**config.mk**
```make
export PLATFORM = asap7
export DESIGN_NAME = memory_stage
export DESIGN_NICKNAME = d
export VERILOG_FILES = /design/src/rtl/cpu_types_pkg.sv /design/src/rtl/memory_stage_llsc_link.sv /design/src/rtl/memory_stage.sv
export SDC_FILE = /design/constraint.sdc
export NUM_CORES = 1
export LEC_CHECK = 0
export ABC_CLOCK_PERIOD_IN_PS = 632
export BUFFER_PORTS_ARGS = -buffer_cell BUFx4_ASAP7_75t_R
export CAP_MARGIN = 20
export CORE_ASPECT_RATIO = 0.9
export CORE_MARGIN = 0.5
export CORE_UTILIZATION = 35
export CORNER = TC
export DETAILED_ROUTE_END_ITERATION = 16
export PLACE_DENSITY = 0.71
export SYNTH_ARGS = -nofsm -noshare
export SYNTH_HDL_FRONTEND = slang
export SYNTH_SLANG_ARGS = --single-unit
```
**constraint.sdc**
```tcl
# times in ps, capacitances in fF
create_clock -name CLK -period 632 [get_ports CLK]
set_input_delay 158 -clock CLK [delete_from_list [all_inputs] [get_ports CLK]]
set_output_delay 158 -clock CLK [all_outputs]
set_load 2 [all_outputs]
```
**src/rtl/cpu_types_pkg.sv**
```systemverilog
// Shared CPU types: word width, opcode encoding and the memory-stage FSM states.
package cpu_types_pkg;

    localparam int DATA_W = 32;

    typedef logic [DATA_W-1:0] word_t;

    // MIPS-style primary opcodes; LL and SC are the link/conditional pair
    typedef enum logic [5:0] {
        RTYPE = 6'b000000,
        ADDIU = 6'b001001,
        LW    = 6'b100011,
        SW    = 6'b101011,
        LL    = 6'b110000,
        SC    = 6'b111000
    } opcode_t;

    // Memory stage sequencing: idle, waiting on the cache, holding load data
    typedef enum logic [1:0] {
        IDLE = 2'd0,
        WAIT = 2'd1,
        HOLD = 2'd2
    } mstate_t;

endpackage

```
**src/rtl/memory_stage_llsc_link.sv**
```systemverilog
// Link register for LL/SC: remembers the address of the last completed LL
// and reports whether an SC address still matches a valid link.
// Only instantiated by memory_stage when LLSC_EN is defined.
module llsc_link
    import cpu_types_pkg::*;
#(
    parameter int WORD_W = 32
) (
    input  logic              i_clk,
    input  logic              i_nrst,
    input  logic              i_ll_done,
    input  logic              i_store_done,
    input  logic              i_link_inv,
    input  logic [WORD_W-1:0] i_addr,
    output logic              o_match
);

    logic              r_link_valid;
    logic [WORD_W-1:0] r_link_addr;
    logic              w_addr_hit;
    logic              w_clear;

    assign w_addr_hit = (i_addr == r_link_addr);
    assign o_match    = r_link_valid & w_addr_hit;

    // A coherence invalidate or any completed store to the linked word breaks the link
    assign w_clear = i_link_inv | (i_store_done & w_addr_hit);

    // Link register update: clearing wins over setting in the same cycle
    always_ff @(posedge i_clk) begin
        if (!i_nrst) begin
            r_link_valid <= 1'b0;
            r_link_addr  <= '0;
        end else if (w_clear) begin
            r_link_valid <= 1'b0;
        end else if (i_ll_done) begin
            r_link_valid <= 1'b1;
            r_link_addr  <= i_addr;
        end
    end

endmodule

```
**src/rtl/memory_stage.sv**
```systemverilog
// Memory-access stage between the EX/MEM and MEM/WB latches.
// Issues data-cache requests, holds them until dhit, stalls upstream while
// waiting, and parks completed load data while MEM/WB is not enabled.
// Optional LL/SC link tracking is enabled by defining LLSC_EN.
module memory_stage
    import cpu_types_pkg::*;
#(
    parameter int WORD_W = 32
) (
    input  logic              CLK,
    input  logic              nRST,
    input  logic              valid_MEM,
    input  logic              MemRead_MEM,
    input  logic              MemWrite_MEM,
    input  opcode_t           opcode_MEM,
    input  logic [WORD_W-1:0] alu_out_MEM,
    input  logic [WORD_W-1:0] store_data_MEM,
    input  logic              advance,
    input  logic              flush,
    input  logic              dhit,
    input  logic [WORD_W-1:0] dmemload,
    input  logic              link_inv,
    output logic              dmemREN,
    output logic              dmemWEN,
    output logic [WORD_W-1:0] dmemaddr,
    output logic [WORD_W-1:0] dmemstore,
    output logic              mem_stall,
    output logic [WORD_W-1:0] Output_Port_MEM
);

    mstate_t           r_state;
    mstate_t           w_next_state;
    logic [WORD_W-1:0] r_load_q;
    logic [WORD_W-1:0] w_result;
    logic              w_is_sc;
    logic              w_sc_fail;
    logic              w_ren;
    logic              w_wen;
    logic              w_req;
    logic              w_can_issue;

    // Requests are only driven outside HOLD and never during reset
    assign w_can_issue = nRST & (r_state != HOLD);
    assign w_is_sc     = valid_MEM & MemWrite_MEM & (opcode_MEM == SC);

`ifdef LLSC_EN
    logic w_link_match;
    logic w_ll_done;
    logic w_store_done;

    // SC success is decided at issue; once a write is in flight it is never dropped
    assign w_sc_fail    = w_is_sc & (r_state == IDLE) & ~w_link_match;
    assign w_ll_done    = w_ren & dhit & (opcode_MEM == LL);
    assign w_store_done = w_wen & dhit;

    llsc_link #(
        .WORD_W (WORD_W)
    ) u_llsc_link (
        .i_clk        (CLK),
        .i_nrst       (nRST),
        .i_ll_done    (w_ll_done),
        .i_store_done (w_store_done),
        .i_link_inv   (link_inv),
        .i_addr       (alu_out_MEM),
        .o_match      (w_link_match)
    );
`else
    logic w_unused_link_inv;

    // Without link tracking SC always writes and link invalidates are ignored
    assign w_sc_fail         = 1'b0;
    assign w_unused_link_inv = link_inv;
`endif

    assign w_ren = w_can_issue & valid_MEM & MemRead_MEM;
    assign w_wen = w_can_issue & valid_MEM & MemWrite_MEM & ~MemRead_MEM & ~w_sc_fail;
    assign w_req = w_ren | w_wen;

    assign dmemREN   = w_ren;
    assign dmemWEN   = w_wen;
    assign dmemaddr  = nRST ? alu_out_MEM : '0;
    assign dmemstore = nRST ? store_data_MEM : '0;
    assign mem_stall = w_req & ~dhit;

    // Result of the instruction in the current cycle: load data on hit, SC flag, else ALU value
    always_comb begin
        w_result = alu_out_MEM;
        if (w_ren && dhit) begin
            w_result = dmemload;
        end else if (w_is_sc) begin
            w_result = {{(WORD_W-1){1'b0}}, ~w_sc_fail};
        end
    end

    assign Output_Port_MEM = !nRST            ? '0       :
                             (r_state == HOLD) ? r_load_q : w_result;

    // Next-state logic: a completed access either retires or parks in HOLD
    always_comb begin
        w_next_state = r_state;
        case (r_state)
            IDLE, WAIT: begin
                if (w_req) begin
                    if (dhit) begin
                        w_next_state = advance ? IDLE : HOLD;
                    end else begin
                        w_next_state = WAIT;
                    end
                end
            end
            HOLD: begin
                if (advance || flush) begin
                    w_next_state = IDLE;
                end
            end
            default: w_next_state = IDLE;
        endcase
    end

    // State register and capture of the completed result when MEM/WB is not enabled
    always_ff @(posedge CLK) begin
        if (!nRST) begin
            r_state  <= IDLE;
            r_load_q <= '0;
        end else begin
            r_state <= w_next_state;
            if ((r_state != HOLD) && w_req && dhit && !advance) begin
                r_load_q <= w_result;
            end
        end
    end

endmodule

```
# ---- After elaboration in Yosys (flattened, before gate mapping)
# Index checks and enable logic that the tools add are counted.
dict set report totals {
  register_bits 34
  inputBits 111
  output_inout_bits 99
  elab_cells 39
}
dict set report classes {
  eq_ne 6
  mux 11
  n_bitwise 11
  reduce_logical 9
}
# op n
set ops {}
lappend ops {{$mux 32} 6}
lappend ops {{$and 1x1->1} 8}
lappend ops {{$mux 2} 4}
lappend ops {{$eq 6x6->1 const B} 1}
lappend ops {{$logic_and 1x1->1} 4}
lappend ops {{$ne 2x2->1 const B} 2}
lappend ops {{$pmux 2 s2} 1}
lappend ops {{$eq 2x1->1 const B} 1}
lappend ops {{$eq 2x2->1 const B} 1}
lappend ops {{$logic_not 2->1} 1}
lappend ops {{$ne 2x1->1 const B} 1}
lappend ops {{$not 1->1} 2}
lappend ops {{$reduce_and 2->1} 1}
lappend ops {{$reduce_or 2->1} 1}
lappend ops {{$logic_not 1->1} 1}
lappend ops {{$logic_or 1x1->1} 1}
lappend ops {{$or 1x1->1} 1}

# ---- Depth between registers and ports, before layout
# Gate-level depths: netlist of run 1.
dict set report logic_depth {
  ltp_word 9
  depth_mapped 6
  depth_no_buf 4
}

# ---- Least setup slack after synthesis of run 1
# Ideal clock, no wire load.
dict set report synth_timing {
  kind {in2out}
  from {input opcode_MEM[2]}
  to {output Output_Port_MEM[0]}
  t_arrival_ps 325.6
  slack_ps 148.4
  path_stages 5
  cell_sequence {OR2x2 > OR5x1 > BUFx2 > NAND3x1 > AO32x1}
}
dict set report synth_via {
  elab_chain_cells 6
}
# item line
set synth_rtl {}
lappend synth_rtl {{start: declaration} memory_stage.sv:15} ;# input opcode_t opcode_MEM,
lappend synth_rtl {{$eq 6x6->1} memory_stage.sv:44} ;# assign w_is_sc = valid_MEM & MemWrite_MEM & (opcode_MEM == SC);
lappend synth_rtl {{$and 1x1->1} memory_stage.sv:44}
lappend synth_rtl {{$mux 32} memory_stage.sv:90} ;# end else if (w_is_sc) begin
lappend synth_rtl {{$mux 32} memory_stage.sv:88} ;# if (w_ren && dhit) begin
lappend synth_rtl {{$mux 32} memory_stage.sv:96} ;# (r_state == HOLD) ? r_load_q : w_result;
lappend synth_rtl {{$mux 32} memory_stage.sv:95} ;# assign Output_Port_MEM = !nRST ? '0 :
lappend synth_rtl {{end: declaration} memory_stage.sv:28} ;# output logic [WORD_W-1:0] Output_Port_MEM
# Every way passes these cells.

# ---- Final worst setup path of run 1
dict set report layout_timing {
  from {input nRST}
  to {output Output_Port_MEM[20]}
}
dict set report layout_via {
  elab_chain_cells 7
}
# item line
set layout_rtl {}
lappend layout_rtl {{start: declaration} memory_stage.sv:11} ;# input logic nRST,
lappend layout_rtl {{$and 1x1->1} memory_stage.sv:43} ;# assign w_can_issue = nRST & (r_state != HOLD);
lappend layout_rtl {{$and 1x1->1 (2 in a row)} memory_stage.sv:75} ;# assign w_ren = w_can_issue & valid_MEM & MemRead_MEM;
lappend layout_rtl {{$logic_and 1x1->1} memory_stage.sv:88}
lappend layout_rtl {{$mux 32} memory_stage.sv:88}
lappend layout_rtl {{$mux 32} memory_stage.sv:96}
lappend layout_rtl {{$mux 32 *} memory_stage.sv:95}
# Every way passes the cells marked *; elsewhere a longest branch is shown, timed or not.

==> out/results.ini, run 1 <==
[setup_path]
start_kind = primary input
worstPathRequired_ps = 474
worstPathArrival_ps = 430
worstPathMaxFanout = 34
cpMaxStageDelayCell = AO211x2
critical_path_class = primary input to output port
rrSetupSlack_ps = 291
crit_chain = BUFx4 -> NAND2x1 -> AO211x2 -> AND3x1 -> OA211x2 -> BUFx4
slowest_delay_ps = 85
worstRegToRegCells = 5
critical_path.most_common_cell = BUFx4
cp-end-kind = output port

[yosys]
synth_top_area_cell = DFFHQNx1
netlist_area_um2 = 48.7
synth_common_cells = AND2x2 (68), OA211x2 (66), BUFx2 (41)
synth_flop_cell = DFFHQNx1
syn_inst = 397
synthDistinctLibCells = 22
synth_nets = 508
synth.top_cell.area_share_pct = 20.4
yosys_register_bits = 34
synth_most_common_cell = AND2x2
synth_area_leaders = DFFHQNx1 (20%), OA211x2 (16%), AO211x2 (15%)
synth-warning-count = 1
async_reset_ff_share_pct = 0
syn_area_per_cell_um2 = 0.123
seq_area_frac_synth_pct = 20.4

[place]
pre_cts_ws_ps = 47.9
gp_congestion = 0.572
dp.cells = 649
dp_hpwl_um = 923
placedInstanceArea_um2 = 69.7
io_buffers = 208

[floorplan]
fp.coreArea_um2 = 137
fp-row-count = 41
ios = 210
die_h_um = 12.2
dieArea_um2 = 164
initial_core_util_pct = 35.6
die_w_um = 13.4

[detailed_routing]
wl_per_cell_um = 1.97
ant_nets = 0
first_pass_iters = 2
drt_iter0_markers = 121
drc = 0
vias = 4670
viasPerCell = 7.10
drt-total-wl_um = 1300

[clocking]
tritoncts = done
post_cts.repair.setup_buffers = 0
cts_hold_buffers = 0
clockBufferDepth = 2
htree_levels = 2
clock_latency_ps = 57
cts_buffers = 5
cts_resized = 0
cts.sinks = 34
clk_pin_slew_ps = 23
clockRootBuffer = BUFx4

[job]
max-cap-violations = 0

[timing]
rsz0062_at_grt = no
finalSetupTns_ps = 0
period_needed_ps = 588
fin_hold_ws_ps = 83.8
finalSetupViolations = 0
slew_viol_final = 0
worst-slew-pin-transition_ps = 182
max_freq_ghz = 1.70
final_hold_viol_count = 0
fin_crit_sh_pct = 93.0
setup_slack_ps = 44.0
clock_skew_ps = 2.57
max_slew_margin_pct = 43.2

[worst_hold_path]
holdCritPathClass = register to register
whs_path_depth = 1

[grt]
grt_pass1_vias = 4443
grt_usage_pct = 9.44
grt_max_degree = 105
grt.busiest_layer = M2
grt_pass1_wl_um = 2050
m3_usage_pct = 17.2
grt-ovfl-total = 0
grtUsagem4_pct = 4.69
grt_use_m2_pct = 21.6

[layout]
finish.utilization_pct = 52.2
final_cells = 658
layout-drive-gt1-share_pct = 68.6
antenna_cells = 0
final-seq-area_um2 = 9.91
final_nets = 686
layout-area-overhead-vs-synth_pct = 46.7
multi_input_area_um2 = 35.0
final_cell_area_um2 = 71.4
fill_cells = 739

[pwr]
p_leak_nw = 73.9
vdd_drop_max_mv = 0.871
p_per_area_mw_per_mm2 = 3030
power_mw = 0.216

[run_status]
status = finished, final reports clean

-- cell families (layout without fill, tap and decap cells) --
| logic type | count (synthesis) | count (layout) | synth area share [%] |
|---|---|---|---|
| AOI/OAI and AO/OA | 166 | 166 | 45.9 |
| buffers and inverters | 54 | 233 | 7.78 |
| DFF | 34 | 34 | 20.4 |
| and+or+nand+nor | 143 | 143 | 25.9 |
-- state kept, by name, indices dropped and copies added, names as in the netlist --
signal / flops
r_load_q: 32
r_state: 2
-- area by class of cell --
type / count / area share (%)
clock buffer: 8 / 1.78
inverter: 8 / 0.510
multi-input combinational: 309 / 49.0
sequential: 34 / 13.9
tap: 82 / 3.35
timing repair buffer: 217 / 31.5
-- worst max-delay path: cells and delay by family --
| family | cells | cell delay (ps) |
|---|---|---|
| AO/OA/AOI/OAI | 2 | 114 |
| AND/OR/NAND/NOR | 2 | 82 |
| buffers and inverters | 2 | 64 |
-- power breakdown --
group	leakage [nW]	total (mW)	internal (mW)	switching, mW
logic	64.6	0.0838	0.0506	0.0332
registers	7.50	0.0681	0.0661	0.00191
clock network	1.76	0.0644	0.0395	0.0250
total	73.9	0.216	0.156	0.0601
-- path summary, 6_finish.rpt --
| path | from | end |
|---|---|---|
| worst min-delay path | r_state[1]$_SDFFE_PN0P_ | r_state[0]$_SDFFE_PN0P_ |
| worst max-delay path | nRST | Output_Port_MEM[20] |
| worst min register to register | r_state[1]$_SDFFE_PN0P_ | r_state[0]$_SDFFE_PN0P_ |
| worst max register to register | r_state[0]$_SDFFE_PN0P_ | r_load_q[17]$_SDFFE_PN0P_ |
-- placed cells by master, fill, tap and decap left out, types with 6 or more instances in the layout --
| cell | n |
|---|---|
| NAND2x1 | 37 |
| OA211x2 | 66 |
| AND3x1 | 32 |
| BUFx3 | 6 |
| DFFHQNx1 | 34 |
| INVx1 | 7 |
| AO211x2 | 32 |
| AND2x2 | 68 |
| AO21x1 | 32 |
| OAI21x1 | 31 |
| BUFx4 | 213 |
-- routing by layer --
layer  vias up  wire, um
M4         126       153
M2        2379       497
M3         361       562
M7           -         0
M5           0        81
M6           0         0
M1        1804         -
Note: power is estimated with default switching activity, not from simulation.
==> run 2, diff against run 1 <==
--- a/config.mk
+++ b/config.mk
@@ -5,7 +5,7 @@
 export SDC_FILE = /design/constraint.sdc
 export NUM_CORES = 1
 export LEC_CHECK = 0
-export ABC_CLOCK_PERIOD_IN_PS = 632
+export ABC_CLOCK_PERIOD_IN_PS = 680
 export BUFFER_PORTS_ARGS = -buffer_cell BUFx4_ASAP7_75t_R
 export CAP_MARGIN = 20
 export CORE_ASPECT_RATIO = 0.9
@@ -13,7 +13,7 @@
 export CORE_UTILIZATION = 35
 export CORNER = TC
 export DETAILED_ROUTE_END_ITERATION = 16
-export PLACE_DENSITY = 0.71
+export PLACE_DENSITY = 0.74
 export SYNTH_ARGS = -nofsm -noshare
 export SYNTH_HDL_FRONTEND = slang
 export SYNTH_SLANG_ARGS = --single-unit
==> constraint.sdc (replaced) <==
# times in ps, capacitances in fF
create_clock -name CLK -period 680 [get_ports CLK]
set_input_delay 170 -clock CLK [delete_from_list [all_inputs] [get_ports CLK]]
set_output_delay 170 -clock CLK [all_outputs]
set_load 2 [all_outputs]
==> out/results.ini, run 2 (same netlist as run 1, synthesis figures left out) <==
[setup_path]
critical_path.most_common_cell = BUFx4
worstPathArrival_ps = 414  ; -16 ps
worstPathRequired_ps = 510  ; +36 ps
worstRegToRegCells = 4  ; -1
crit_chain = BUFx4 -> OR2x2 -> OR5x1 -> BUFx3 -> AND3x1 -> OA211x2 -> BUFx4
critical_path_class = primary input to output port
critPathLaunch = opcode_MEM[2]
cp.depth = 7  ; +1
slowest_delay_ps = 43  ; -42 ps
critical_path_buf_inv_count = 3  ; +1
critical-path-top-delay-family = simple AND/OR/NAND/NOR gates
cp-end-kind = output port
regToRegStartpoint = r_state[0]$_SDFFE_PN0P_
cpMaxStageDelayCell = BUFx3
start_kind = primary input
worstPathMaxFanout = 32  ; -5.9%

[detailed_routing]
viasPerCell = 7.03  ; -0.92%
first_pass_iters = 2  ; unchanged
wl_m2_um = 462  ; -7.0%
drc = 0  ; unchanged
wl_m4_um = 144  ; -5.9%
wl_per_cell_um = 1.94  ; -1.4%
vias = 4606  ; -1.4%
top_layer = M5
route.m3.wl_um = 581  ; +3.4%
ant_nets = 0  ; unchanged
drt_iter0_markers = 97  ; -20%
drt-total-wl_um = 1270  ; -1.9%

[layout]
layout_common_cells = BUFx4 (213), AND2x2 (68), OA211x2 (66)
fill_cells = 699  ; -5.4%
final_nets = 685  ; -0.15%
final_common_cell = BUFx4
antenna_cells = 0  ; unchanged
layout-area-overhead-vs-synth_pct = 44.6
layout-drive-gt1-share_pct = 68.4  ; -0.16 points
final_cell_area_um2 = 70.4  ; -1.4%
reg_top3 = r_load_q (32), r_state (2)
largest_reg_flops = 32  ; unchanged
regMostFlops = r_load_q

[timing]
final_hold_viol_count = 0  ; unchanged
worst-slew-pin-transition_ps = 194  ; +12.6 ps
clock_skew_ps = 3.23  ; +0.666 ps
max_freq_ghz = 1.71
period_needed_ps = 584
rsz0062_at_grt = no
finalSetupTns_ps = 0  ; unchanged
fin_crit_sh_pct = 85.9
finalSetupViolations = 0  ; unchanged
max_slew_margin_pct = 39.3  ; -3.9 points
slew_viol_final = 0  ; unchanged

[clocking]
htree_levels = 2  ; unchanged
tritoncts = done
cts_buffers = 5  ; unchanged
clockBufferDepth = 2  ; unchanged
clockRootBuffer = BUFx4
clk_pin_slew_ps = 21  ; -2 ps
cts_resized = 0  ; unchanged
clock_latency_ps = 55  ; about the same
post_cts.repair.setup_buffers = 0  ; unchanged
cts.sinks = 34  ; unchanged
cts_hold_buffers = 0  ; unchanged

[floorplan]
dieArea_um2 = 164  ; unchanged
die_w_um = 13.4  ; unchanged
fp-row-count = 41  ; unchanged
die_h_um = 12.2  ; unchanged
ios = 210  ; unchanged
initial_core_util_pct = 35.6  ; unchanged
fp.coreArea_um2 = 137  ; unchanged

[grt]
grt_pass1_vias = 4483  ; +0.90%
grt-ovfl-total = 0  ; unchanged
grt_max_degree = 133  ; +27%
grt_pass1_wl_um = 2030  ; -0.73%
grt_usage_pct = 9.26  ; -0.18 points

[worst_hold_path]
hp-start = r_state[1]$_SDFFE_PN0P_
whs_path_depth = 1  ; unchanged
holdCritPathClass = register to register

[pwr]
power_mw = 0.177  ; -18%
vdd_drop_max_mv = 0.714  ; -18%
p_leak_nw = 71.9  ; -2.6%
p_per_area_mw_per_mm2 = 2510  ; -17%

[place]
io_buffers = 208  ; unchanged
placedInstanceArea_um2 = 69.8  ; about the same
gp_congestion = 0.552  ; -3.5%
dp_hpwl_um = 898  ; -2.7%

[run_status]
status = finished, final reports clean

[job]
max-cap-violations = 0  ; unchanged

run 2: path summary, 6_finish.rpt:
path	endpoint	slack, ps
min reg2reg	r_state[0]$_SDFFE_PN0P_	82
max reg2reg	r_state[1]$_SDFFE_PN0P_	363
min	r_state[0]$_SDFFE_PN0P_	82
max	Output_Port_MEM[12]	96
run 2: area by class of cell:
class | count | area, um2 | area share, %
flip-flops and latches | 34 | 9.91 | 14.1
clock buffers | 6 | 0.627 | 0.890
repair buffers | 216 | 22.1 | 31.4
multi-input cells | 309 | 35.0 | 49.7
well taps | 82 | 2.39 | 3.40
inverters | 8 | 0.365 | 0.518
run 2: per-layer routing:
metal	vias up	track usage, %
M7	-	0
M6	0	0
M5	0	3.06
M4	128	4.25
M3	351	17.7
M2	2327	20.4
M1	1800	-
run 2: per-stage QoR:
| step | hold WS (ps) | utilization [%] | setup WS [ps] | instances |
|---|---|---|---|---|
| 2_1_floorplan | 79.3 | - | 172 | 397 |
| 3_3_place_gp | 81.6 | 51.0 | 103 | 649 |
| 3_5_place_dp | 82.0 | 51.0 | 99.5 | 649 |
| 4_1_cts | 81.9 | 51.4 | 99.6 | 655 |
| 5_1_grt | 83.6 | 51.4 | 86.9 | 655 |
| 6_report | 82.1 | 51.4 | 96.2 | 655 |
run 2: report_power, final:
| group | switching [mW] | internal [mW] |
|---|---|---|
| Clock | 0.0200 | 0.0161 |
| Sequential | 0.00177 | 0.0616 |
| Combinational | 0.0307 | 0.0464 |
| Total | 0.0524 | 0.124 |
==> run 3, diff against run 2 <==
--- a/config.mk
+++ b/config.mk
@@ -10,10 +10,10 @@
 export CAP_MARGIN = 20
 export CORE_ASPECT_RATIO = 0.9
 export CORE_MARGIN = 0.5
-export CORE_UTILIZATION = 35
+export CORE_UTILIZATION = 40
 export CORNER = TC
 export DETAILED_ROUTE_END_ITERATION = 16
-export PLACE_DENSITY = 0.74
+export PLACE_DENSITY = 0.81
 export SYNTH_ARGS = -nofsm -noshare
 export SYNTH_HDL_FRONTEND = slang
 export SYNTH_SLANG_ARGS = --single-unit
==> out/results.ini, run 3 (same netlist as run 1, synthesis figures left out) <==
[timing]
worst-slew-pin-transition_ps = 139  ; -54.9 ps
period_needed_ps = 637  ; +53.1 ps
rsz0062_at_grt = no
final_hold_viol_count = 0  ; unchanged
slew_viol_final = 0  ; unchanged
clock_skew_ps = 3.99  ; +0.759 ps
fin_hold_ws_ps = 84.7  ; +2.63 ps
finalSetupViolations = 0  ; unchanged
max_slew_margin_pct = 56.4  ; +17 points
max_freq_ghz = 1.57  ; -8.3%
fin_crit_sh_pct = 93.7  ; +7.8 points
finalSetupTns_ps = 0  ; unchanged

[detailed_routing]
viasPerCell = 7.02  ; -0.22%
ant_nets = 0  ; unchanged
first_pass_iters = 4  ; +2
wl_per_cell_um = 1.94  ; -0.17%
vias = 4575  ; -0.67%
drt_iter0_markers = 195  ; +100%
drc = 0  ; unchanged
drt-total-wl_um = 1260  ; -0.63%

[setup_path]
start_kind = primary input
regToRegStartpoint = r_state[1]$_SDFFE_PN0P_
critPathLaunch = nRST
slowest_delay_ps = 56  ; +12 ps
worstPathArrival_ps = 467  ; +53 ps
rrSetupSlack_ps = 349  ; -15 ps
worstPathRequired_ps = 510  ; about the same
crit_chain = BUFx4 -> NAND2x1 -> AOI211x1 -> BUFx3 -> AO21x1 -> OA211x2 -> BUFx4
critical_path_class = primary input to output port
cpMaxStageDelayCell = BUFx3
worstRegToRegCells = 5  ; +1
r2r-end = r_state[1]$_SDFFE_PN0P_
worstPathMaxFanout = 45  ; +41%
critical_path.most_common_cell = BUFx4
cp-end-kind = output port

[layout]
regMostFlops = r_load_q
layout-drive-gt1-share_pct = 68.6  ; +0.16 points
reg_top3 = r_load_q (32), r_state (2)
final_nets = 686  ; +0.15%
final_common_cell = BUFx4
antenna_cells = 0  ; unchanged
layout-area-overhead-vs-synth_pct = 45.4
largest_reg_flops = 32  ; unchanged
layout_common_cells = BUFx4 (213), AND2x2 (68), OA211x2 (66)

[floorplan]
ios = 210  ; unchanged
fp-row-count = 38  ; -7.3%
die_h_um = 11.5  ; -5.9%
initial_core_util_pct = 41.1  ; +5.5 points
dieArea_um2 = 145  ; -12%
die_w_um = 12.6  ; -6.0%
fp.coreArea_um2 = 119  ; -13%

[clocking]
clock_latency_ps = 56  ; about the same
cts_hold_buffers = 0  ; unchanged
post_cts.repair.setup_buffers = 0  ; unchanged
htree_levels = 2  ; unchanged
tritoncts = done
cts.sinks = 34  ; unchanged
cts_resized = 0  ; unchanged
clockRootBuffer = BUFx4
clk_pin_slew_ps = 22  ; about the same
clockBufferDepth = 2  ; unchanged
cts_buffers = 5  ; unchanged

[grt]
grt_max_degree = 90  ; -32%
grt_pass1_wl_um = 2070  ; +2.0%
grt_pass1_vias = 4506  ; +0.51%
grt_usage_pct = 10.5  ; +1.3 points
grt-ovfl-total = 0  ; unchanged

[worst_hold_path]
holdCritPathClass = register to register
hold_end = r_load_q[1]$_SDFFE_PN0P_
whs_path_depth = 2  ; +1
hp-start = r_load_q[1]$_SDFFE_PN0P_

[place]
gp_congestion = 0.539  ; -2.3%
dp_hpwl_um = 911  ; +1.5%
io_buffers = 208  ; unchanged

[pwr]
vdd_drop_max_mv = 0.754  ; +5.6%
p_leak_nw = 73.0  ; +1.5%
p_per_area_mw_per_mm2 = 2620  ; +4.6%

[run_status]
status = finished, final reports clean

[job]
max-cap-violations = 0  ; unchanged

## run 3: cell type report
class | instances | area, um2
clock buffers | 8 | 0.904
flip-flops and latches | 34 | 9.91
fillers | 590 | 47.7
repair buffers | 217 | 22.4
multi-input cells | 309 | 35.0
well taps | 76 | 2.22
inverters | 8 | 0.365
## run 3: worst max-delay path: cells and delay by family
family | cells | cell delay (ps)
simple gates | 1 | 41
buf+inv | 3 | 129
compound gates | 3 | 95
## run 3: through the flow
stage | cell area, um2 | setup slack (ps) | util, % | total power [mW] | instances
2_1_floorplan | 48.7 | 172 | - | 0.106 | 397
3_3_place_gp | 69.5 | 64.0 | 58.6 | 0.142 | 643
3_5_place_dp | 69.5 | 60.8 | 58.6 | 0.143 | 643
4_1_cts | 70.4 | 60.3 | 59.4 | 0.186 | 651
5_1_grt | 70.8 | 39.7 | 59.7 | 0.191 | 652
6_report | 70.8 | 43.1 | 59.7 | 0.186 | 652
## run 3: worst max path at each step
| stage | cells after the start | end |
|---|---|---|
| floorplan | 5 | Output_Port_MEM[0] |
| global placement | 6 | Output_Port_MEM[21] |
| detailed placement | 6 | Output_Port_MEM[12] |
| CTS | 7 | Output_Port_MEM[19] |
| global route | 7 | Output_Port_MEM[11] |
| finish | 7 | Output_Port_MEM[13] |
## run 3: power breakdown
part | leakage, nW | internal (mW) | switching (mW)
clock | 1.11 | 0.0235 | 0.0210
combinational | 64.4 | 0.0469 | 0.0309
sequential | 7.50 | 0.0615 | 0.00178
total | 73.0 | 0.132 | 0.0537
## run 3: per-layer routing
layer | track usage, % | up-vias | routed length (um)
M1 | - | 1804 | -
M2 | 24.3 | 2305 | 479
M3 | 19.5 | 346 | 583
M4 | 4.10 | 120 | 121
M5 | 3.76 | 0 | 78
M6 | 0 | 0 | 0
M7 | 0 | - | 0
